## src/rtl/fu_result_collector_pkg.sv

```systemverilog
// Shared types for the FU result collector: result bundle, exception
// record and width helpers for the collector and its arbiter.
package fu_result_collector_pkg;

  localparam int unsigned XLEN          = 64;
  localparam int unsigned TRANS_ID_BITS = 3;
  localparam int unsigned NR_FU_DEFAULT = 4;
  localparam int unsigned DEPTH_DEFAULT = 4;

  localparam logic [XLEN-1:0] INSTR_ADDR_MISALIGNED = 64'd0;

  typedef struct packed {
    logic            valid;
    logic [XLEN-1:0] cause;
    logic [XLEN-1:0] tval;
  } exception_t;

  typedef struct packed {
    logic [TRANS_ID_BITS-1:0] index;
    logic [4:0]               rd;
    logic [XLEN-1:0]          result;
    exception_t               ex;
  } fu_result_t;

  function automatic int unsigned cnt_width(
    input int unsigned depth
  );
    return $clog2(depth) + 1;
  endfunction

  function automatic int unsigned idx_width(
    input int unsigned n
  );
    return (n > 1) ? $clog2(n) : 1;
  endfunction

endpackage

```

## src/rtl/fu_result_collector_rr_arbiter.sv

```systemverilog
// Round-robin grant: first requester at or above ptr_i, wrapping to 0.
// Purely combinational; the caller owns and advances the pointer.
module fu_result_collector_rr_arbiter
  import fu_result_collector_pkg::*;
#(
  parameter int unsigned N  = 4,
  parameter int unsigned PW = idx_width(N)
) (
  input  logic [N-1:0]  req_i,
  input  logic [PW-1:0] ptr_i,
  output logic [N-1:0]  gnt_o,
  output logic [PW-1:0] idx_o,
  output logic          valid_o
);

  logic [PW-1:0] j;

  always_comb begin
    gnt_o   = '0;
    idx_o   = '0;
    valid_o = 1'b0;
    j       = '0;
    for (int unsigned k = 0; k < N; k++) begin
      j = PW'((32'(ptr_i) + k) % N);
      if (!valid_o && req_i[j]) begin
        valid_o  = 1'b1;
        gnt_o[j] = 1'b1;
        idx_o    = j;
      end
    end
  end

endmodule

```

## src/rtl/fu_result_collector.sv

```systemverilog
// Collects FU results (round-robin, one per cycle) into an in-order FIFO.
// TORTOISE_WB_BYPASS_EN: present a result on wb_* the cycle it is granted.
module fu_result_collector
  import fu_result_collector_pkg::*;
#(
  parameter  int unsigned NR_FU = NR_FU_DEFAULT,
  parameter  int unsigned DEPTH = DEPTH_DEFAULT,
  localparam int unsigned CW    = cnt_width(DEPTH)
) (
  input  logic             clk_i,
  input  logic             rst_i,
  input  logic             flush_i,
  input  logic [NR_FU-1:0] fu_result_valid_i,
  output logic [NR_FU-1:0] fu_result_ready_o,
  input  fu_result_t       fu_result_i [NR_FU],
  output logic             wb_valid_o,
  input  logic             wb_ready_i,
  output fu_result_t       wb_result_o,
  output logic [CW-1:0]    count_o
);

  localparam int unsigned AW = $clog2(DEPTH);
  localparam int unsigned PW = idx_width(NR_FU);

  fu_result_t    mem_q [DEPTH];
  fu_result_t    mem_d [DEPTH];
  logic [CW-1:0] count_q, count_d;
  logic [AW-1:0] wr_ptr_q, wr_ptr_d;
  logic [AW-1:0] rd_ptr_q, rd_ptr_d;
  logic [PW-1:0] rr_ptr_q, rr_ptr_d;

  logic [NR_FU-1:0] grant;
  logic [PW-1:0]    gnt_idx;
  logic             gnt_valid;
  fu_result_t       gnt_data;

  logic full;
  logic fifo_valid;
  logic pop;
  logic can_push;
  logic push;
  logic write_en;

  fu_result_collector_rr_arbiter #(
    .N  (NR_FU),
    .PW (PW)
  ) u_arb (
    .req_i   (fu_result_valid_i),
    .ptr_i   (rr_ptr_q),
    .gnt_o   (grant),
    .idx_o   (gnt_idx),
    .valid_o (gnt_valid)
  );

  assign full       = (count_q == CW'(DEPTH));
  assign fifo_valid = (count_q != '0);
  assign pop        = fifo_valid & wb_ready_i;
  // Room exists when not full, or when the head leaves this same cycle.
  assign can_push   = (~full | pop) & ~flush_i & ~rst_i;
  assign push       = gnt_valid & can_push;
  assign gnt_data   = fu_result_i[gnt_idx];

  assign fu_result_ready_o = grant & {NR_FU{can_push}};
  assign count_o           = count_q;

`ifdef TORTOISE_WB_BYPASS_EN
  logic bypass;

  assign bypass      = push & ~fifo_valid;
  assign wb_valid_o  = fifo_valid | bypass;
  assign wb_result_o = fifo_valid ? mem_q[rd_ptr_q] : gnt_data;
  assign write_en    = push & ~(bypass & wb_ready_i);
`else
  assign wb_valid_o  = fifo_valid;
  assign wb_result_o = mem_q[rd_ptr_q];
  assign write_en    = push;
`endif

  always_comb begin
    mem_d    = mem_q;
    count_d  = count_q;
    wr_ptr_d = wr_ptr_q;
    rd_ptr_d = rd_ptr_q;
    rr_ptr_d = rr_ptr_q;
    if (write_en) begin
      mem_d[wr_ptr_q] = gnt_data;
      wr_ptr_d        = wr_ptr_q + 1'b1;
    end
    if (pop) begin
      rd_ptr_d = rd_ptr_q + 1'b1;
    end
    case ({write_en, pop})
      2'b10:   count_d = count_q + 1'b1;
      2'b01:   count_d = count_q - 1'b1;
      default: count_d = count_q;
    endcase
    if (push) begin
      rr_ptr_d = (gnt_idx == PW'(NR_FU - 1)) ? '0 : gnt_idx + 1'b1;
    end
    if (flush_i) begin
      count_d  = '0;
      wr_ptr_d = '0;
      rd_ptr_d = '0;
    end
  end

  always_ff @(posedge clk_i or posedge rst_i) begin
    if (rst_i) begin
      count_q  <= '0;
      wr_ptr_q <= '0;
      rd_ptr_q <= '0;
      rr_ptr_q <= '0;
    end else begin
      count_q  <= count_d;
      wr_ptr_q <= wr_ptr_d;
      rd_ptr_q <= rd_ptr_d;
      rr_ptr_q <= rr_ptr_d;
    end
  end

  // Storage carries no reset; occupancy alone decides what is valid.
  always_ff @(posedge clk_i) begin
    mem_q <= mem_d;
  end

endmodule

```

## config.mk

```make
export PLATFORM = asap7
export DESIGN_NAME = fu_result_collector
export DESIGN_NICKNAME = d
export VERILOG_FILES = /design/src/rtl/fu_result_collector_pkg.sv /design/src/rtl/fu_result_collector_rr_arbiter.sv /design/src/rtl/fu_result_collector.sv
export SDC_FILE = /design/constraint.sdc
export NUM_CORES = 1
export LEC_CHECK = 0
export ABC_AREA = 1
export BUFFER_PORTS_ARGS = -buffer_cell BUFx2_ASAP7_75t_R
export CAP_MARGIN = 20
export CORE_MARGIN = 2.5
export CORE_UTILIZATION = 50
export CORNER = WC
export DETAILED_ROUTE_END_ITERATION = 6
export PLACE_DENSITY_LB_ADDON = 0.12
export RECOVER_POWER = 50
export SYNTH_ARGS = -nofsm -noshare
export SYNTH_HDL_FRONTEND = slang
export SYNTH_SLANG_ARGS = --single-unit
export TNS_END_PERCENT = 20
```

## constraint.sdc

```tcl
# times in ps, capacitances in fF
create_clock -name clk_i -period 660 [get_ports clk_i]
set_clock_uncertainty 10 [all_clocks]
set_input_delay 33 -clock clk_i [delete_from_list [all_inputs] [get_ports clk_i]]
set_output_delay 33 -clock clk_i [all_outputs]
set_load 0.5 [all_outputs]
```

==> results.yml, run 1 <==
logic_synthesis:
  ys_ff_latch: 813
  ys_types: 31
  ys_top_cells_by_area: "DFFHQNx1 (32%), AOI21x1 (19%), NAND2x1 (12%), AO21x1 (9.8%), NOR2x1 (6.6%)"
  netlist_area_um2: 729.2
  synth-seq-area-share: 0.3262
  yosys.area.top_type: "DFFHQNx1"
  avgSynthCellArea_um2: 0.1210
  synthCells: 6025
  yosys_warnings: 1
  netlist.area_leader.share: 0.3215
timing:
  fmax_mhz: 1431
  hold_viol: 0
  maxSlewHeadroom: 0.2580
  setup_ws_ps: -38.65
  period_share: 1.059
  finalMaxSlewViolations: 0
  setup_viol: 800
  tightest_slew_ps: 237.4
  rsz0062_at_grt: "true"
  fin_crit_ps: 698.7
placed_design:
  place_congestion: 0.5735
  hpwl_mm: 14.64
  port-buffer-count: 1020
  placed_cells: 7190
global_routing:
  grt_pass1_vias: 56810
  grt.overflow.total: 0
  grtUsageTotal: 0.1361
  grt_pass1_wl_mm: 32.25
  grt_start_max_net_pins: 84
clocking:
  clk_latency_ps: 153
  cts_htree_levels: 2
  clock_path_buffers: 3
  cts-root-buf: "BUFx8"
  numClockSinks: 813
  clkTransAtPathRegs_ps: 28
  numCtsBuffers: 48
  cts_tree: "built"
layout:
  instances_no_fill: 9465
  nNetsFinal: 9887
  drive_gt1_frac: 0.4536
  post-route-util: 0.6951
  final_cell_mix: "BUFx2 (3132), AOI21x1 (1216), NAND2x1 (958)"
  syn2layout_area_growth_pct: 37.37
  diodes: 0
  final_common_cell: "BUFx2"
floorplanning:
  dieArea_um2: 1865
  io-pin-count: 1021
  rows: 140
  die_x_um: 43.19
  die_h_um: 43.19
  core_area_um2: 1441
  initial_core_util: 0.5060
worst_setup_path:
  path_common_cell: "BUFx3"
  crit_buf_inv: 7
  path_cells: "BUFx6f -> XOR2x2 -> BUFx3 -> NAND2x2 -> NAND2x2 -> INVx2 -> BUFx3 -> AOI21x1 -> BUFx3 -> AND3x4 -> INVx11 -> BUFx10 -> AND2x2 -> AOI21x1"
  path_max_fanout: 30
  crit_path_end_kind: "flip-flop"
  cp_slowest_cell: "DFFASRHQNx1"
  reg2reg_slack_ps: -39
  crit_type: "reg2reg"
  critPathLaunchType: "flip-flop"
  slowest_delay_ps: 103
  worst_ep_required_time_ps: 773
  ff2ff_path_depth: 14
  path_depth: 14
  cp_top_family: "buffers and inverters"
  cp.arrival_ps: 812
route:
  vias: 67290
  drtPass1Iterations: 5
  ant_nets: 0
  drc_errors: 0
  drtIter0Drc: 1049
  wl_mm: 25.53
  wl_per_cell_um: 2.697
  viasPerCell: 7.109
status:
  status: "complete, but fails checks"
  violations: "setup timing"
flow_run:
  max_cap_violations: 0
worst_hold_path:
  hp-class: "in2reg"
  hold_path_depth: 6
==> metal layers <==
layer  up-vias  track usage  routed length (um)
M4        1009      0.06999                3997
M5           2      0.04526                1564
M1       25190            -                   -
M2       35380       0.2877                8100
M3        5716       0.2649               11860
M7           -            0                   0
M6           0            0                   2
==> cells by family after synthesis <==
family | share of synthesized area
buf+inv | 0.1051
simple gates | 0.2735
flops | 0.3262
other cells | 0.00005998
compound gates | 0.2944
xor+xnor | 0.0006598
==> tightest hold or removal path, stage by stage <==
cell	delay, ps
BUFx2	24
BUFx2	30
NAND2x1	34
AOI21x1	24
NOR2x2	27
AOI21x1	18
==> synth_stat cells <==
cell type    instances
INVx1              620
DFFASRHQNx1          9
INVx2                2
BUFx2              267
XOR2x2               2
DFFHQNx1           804
BUFx5                1
AOI21x1           1216
NOR2x2             280
OR3x1                4
BUFx6f             100
OAI21x1             12
XNOR2x2              1
INVx8                1
BUFx12f             42
BUFx4                2
NAND2x1           1029
AND2x2             204
OAI22x1              1
AND3x1              10
BUFx4f              11
NAND2x2              6
TIEHIx1              1
AND3x4               1
NOR2x1             553
AO21x1             813
OA211x2              1
INVx4                1
OR2x2                1
BUFx3               29
OA21x2               1
==> cell type report <==
cell class | instances | area, um2
Fill cell | 6271 | 439.3
Multi-Input combinational cell | 4135 | 420.3
Tie cell | 9 | 0.3937
Tap cell | 351 | 10.24
Timing Repair inverter | 4 | 0.4374
Sequential cell | 813 | 237.9
Clock buffer | 71 | 18.52
Inverter | 624 | 27.82
Timing Repair Buffer | 3440 | 284.4
Clock inverter | 18 | 1.750
==> per-stage QoR <==
step | setup WS, ps | TNS, ps | hold slack [ps] | instance area (um2)
5_1_grt | -55.53 | -25401 | -2.590 | 1002
4_1_cts | -32.69 | -8478 | -52.37 | 925.9
2_1_floorplan | 101.8 | 0 | 26.19 | 729.6
3_5_place_dp | 5.778 | 0 | 64.17 | 791.7
6_report | -38.65 | -12346 | 3.633 | 1002
3_3_place_gp | 13.31 | 0 | 65.32 | 791.7
==> timing repair <==
action                      CTS  global route
pin swaps                    15           154
gates cloned                  3            54
setup buffers                32            66
hold buffers               1463           569
hold endpoints to repair    822           618
gates resized for setup     119           455
setup endpoints to repair   176           950
==> final timing paths <==
path                                         start                      end
max reg2reg                rr_ptr_q[0]$_DFFE_PP0P_      mem_q[85]$_DFFE_PP_
min reg2reg                     mem_q[9]$_DFFE_PP_       mem_q[9]$_DFFE_PP_
max                        rr_ptr_q[0]$_DFFE_PP0P_      mem_q[85]$_DFFE_PP_
min in group asynchronous                    rst_i   count_o[1]$_DFFE_PP0P_
min                                fu_result_i[50]     mem_q[653]$_DFFE_PP_
max in group asynchronous                    rst_i  rd_ptr_q[1]$_DFFE_PP0P_
==> registers in the layout, summed over array words and instances, names as in the netlist <==
name,count
count_o,3
mem_q,804
rd_ptr_q,2
rr_ptr_q,2
wr_ptr_q,2
Power of run 1 is left out: the tool's default activity adds up to more than one toggle a clock period on the data nets, which glitch-free logic cannot reach.
==> run 2: changes to the inputs <==
- ABC_AREA: 1 -> not set
==> run 2 against run 1 <==
The flow finishes with violations (slew limit, setup timing); cell count fell by 19%; register-to-register slack better by 22 ps; count of clock-buffer cells in the layout increased by 12.
==> results.yml, run 2 <==
route:
  viasPerCell: 8.038
  ant_nets: 0
  drtPass1Iterations: 5
  wl_per_cell_um: 3.113
  vias: 61500
  wl_mm: 23.82
  drtIter0Drc: 1167
  drc_errors: 0
pwr:
  p_seq_frac: 0.328
  powerDensity_nw_per_um2: 6789
  p_int_uw: 4239
  p_clk_frac: 0.144
  ir_drop_uv: 3626
  swShare: 0.3666
  power.leakage_uw: 10.88
  power_frac_comb: 0.528
  power_switching_uw: 2459
  finalPower_uw: 6709
placed_design:
  hpwl_mm: 16.47
  place_congestion: 0.6062
  port-buffer-count: 1020
  placed_cells: 6089
layout:
  diodes: 0
  top_register: "mem_q"
  syn2layout_area_growth_pct: 23.86
  final_common_cell: "BUFx2"
  drive_gt1_frac: 0.6600
  final_cell_mix: "BUFx2 (2567), NOR2x1 (809), AO31x2 (804), DFFHQNx1 (804), OA211x2 (603)"
  largest_register_ffs: 804
  instances_no_fill: 7651
  nNetsFinal: 8056
  nFillCells: 7516
timing:
  finalMaxSlewViolations: 120
  setup_ws_ps: -17.04
  fin_crit_ps: 677.0
  hold_viol: 0
  tightest_slew_ps: 393.0
  fmax_mhz: 1477
  setup_viol: 24
  rsz0062_at_grt: "true"
  maxSlewHeadroom: -0.2281
  period_share: 1.026
  setup-tns-final_ps: -250.9
worst_hold_path:
  hp-class: "in2reg"
clocking:
  numClockSinks: 813
  clk_latency_ps: 152
  cts-root-buf: "BUFx8"
  cts_htree_levels: 2
  clkTransAtPathRegs_ps: 25
  clock_path_buffers: 3
  cts_tree: "built"
  numCtsBuffers: 49
worst_setup_path:
  path_common_cell: "BUFx2"
  worst_ep_required_time_ps: 787
  path_cells: "AO221x2 -> BUFx5 -> OA211x2 -> AO211x2 -> BUFx2 -> AO31x2 -> BUFx2"
  crit_type: "reg2reg"
  cp.arrival_ps: 804
  critPathLaunchType: "flip-flop"
  slowest_delay_ps: 154
  cp_slowest_cell: "OA211x2"
  path_max_fanout: 97
  crit_path_end_kind: "flip-flop"
logic_synthesis:
  synthFlopType: "DFFHQNx1"
  avgSynthCellArea_um2: 0.1581
  netlist.area_leader.share: 0.2939
  yosys_warnings: 1
  synth_comb_area_leader: "compound AO/OA/AOI/OAI gates"
  ys_async_sr_fraction: 0.01107
  ys_top_cells_by_count: "NOR2x1 (809), AO31x2 (804), DFFHQNx1 (804)"
  ys_top_cells_by_area: "DFFHQNx1 (29%), AO31x2 (24%), AO211x2 (12%), NOR2x1 (8.9%), OA211x2 (8.8%)"
  synth-compound-area-share: 0.4961
  ys_ff_latch: 813
  yosysMostFrequentCell: "NOR2x1"
  synth-seq-area-share: 0.2981
  synth-xor-area-share: 0.001005
  netlist_area_um2: 797.8
  synth_simple_gate_area_frac: 0.1357
  synthAdderAreaFrac: 0
  ys_types: 31
  synthCells: 5047
  yosys.area.top_type: "DFFHQNx1"
flow_run:
  max_cap_violations: 0
global_routing:
  grt_start_max_net_pins: 106
  grt_pass1_wl_mm: 33.60
  grt_pass1_vias: 55380
  grtUsageTotal: 0.1328
  grt.overflow.total: 0
floorplanning:
  rows: 147
  initial_core_util: 0.5037
  dieArea_um2: 2020
  io-pin-count: 1021
  core_area_um2: 1584
  die_x_um: 44.94
  die_h_um: 44.94
status:
  violations: "slew limit, setup timing"
  status: "complete, but fails checks"
-- run 2: cell types whose count changed in the layout (fill, tap and decap cells not counted), moves of 104 or more --
cell | before | now
OA211x2 | 1 | 603
NOR2x1 | 529 | 809
NAND2x1 | 958 | 203
AND2x2 | 204 | 5
AOI21x1 | 1216 | 4
AO31x2 | 0 | 804
INVx1 | 618 | 214
OAI21x1 | 12 | 203
OR2x2 | 1 | 202
AO211x2 | 0 | 403
BUFx2 | 3132 | 2567
BUFx12f | 105 | 1
NOR2x2 | 304 | 0
AO21x1 | 813 | 206
-- run 2: per-layer routing --
layer	up-vias	track usage	wire length (um)
M1	22880	-	-
M2	33800	0.2863	8444
M3	3922	0.2615	11010
M4	879	0.05178	2829
M5	12	0.04913	1517
M6	0	0.0006087	14
M7	-	0	0
-- run 2: final cells by class --
class | count | area, um2 | area share
multi-input cells | 3477 | 505.0 | 0.5111
flip-flops and latches | 813 | 237.9 | 0.2407
repair buffers | 2678 | 202.0 | 0.2044
clock buffers | 83 | 21.72 | 0.02198
well taps | 368 | 10.73 | 0.01086
inverters | 216 | 9.564 | 0.009679
clock inverters | 7 | 0.8602 | 0.0008705
tie cells | 9 | 0.3937 | 0.0003984
-- run 2: cells by family after synthesis --
logic type,after synthesis
compound gates,2237
simple gates,1235
other cells,1
xor+xnor,5
buf+inv,756
flops,813
-- run 2: through the flow --
step / hold WS, ps / util / instance area, um2 / setup WS [ps]
2_1_floorplan: 15.56 / - / 798.1 / 157.2
3_3_place_gp: 57.09 / 0.5411 / 857.0 / 70.18
3_5_place_dp: 58.28 / 0.5411 / 857.0 / 64.96
4_1_cts: -56.18 / 0.6123 / 969.8 / -5.474
5_1_grt: 0.006467 / 0.6239 / 988.2 / -10.93
6_report: 11.88 / 0.6239 / 988.2 / -17.04
-- run 2: power by group through the flow --
stage / logic [uW] / registers [uW] / clock network [uW]
after floorplan: 2520 / 2200 / 0
after global placement: 3130 / 2240 / 0
after detailed placement: 3150 / 2230 / 0
after CTS: 3480 / 2200 / 968
after global routing: 3700 / 2230 / 1000
final: 3540 / 2200 / 964
-- run 2: path summary, 6_finish.rpt --
check                                         from                 endpoint  slack (ps)  cells past startpoint
max in group asynchronous                    rst_i  rd_ptr_q[0]$_DFFE_PP0P_         573                      7
setup / recovery           rr_ptr_q[0]$_DFFE_PP0P_     mem_q[304]$_DFFE_PP_         -17                      7
setup reg to reg           rr_ptr_q[0]$_DFFE_PP0P_     mem_q[304]$_DFFE_PP_         -17                      7
hold reg to reg               mem_q[585]$_DFFE_PP_     mem_q[585]$_DFFE_PP_          90                      2
hold / removal                    fu_result_i[278]     mem_q[278]$_DFFE_PP_          12                      5
min in group asynchronous                    rst_i  wr_ptr_q[1]$_DFFE_PP0P_          27                      7
-- run 2: critical path: cells and delay by family (launching register included) --
| kind | cells | cell delay (ps) |
|---|---|---|
| AOI/OAI and AO/OA | 4 | 303 |
| buffers and inverters | 3 | 127 |
| DFF | 1 | 112 |
-- run 2: repair_timing --
item,in CTS,in global routing
cloned,0,1
hold endpoints to repair,821,202
setup buffers,1,2
pin swaps,0,1
setup endpoints to repair,148,195
hold buffers,1237,231
resized for setup,14,13
(Power assumes the default switching activity.)
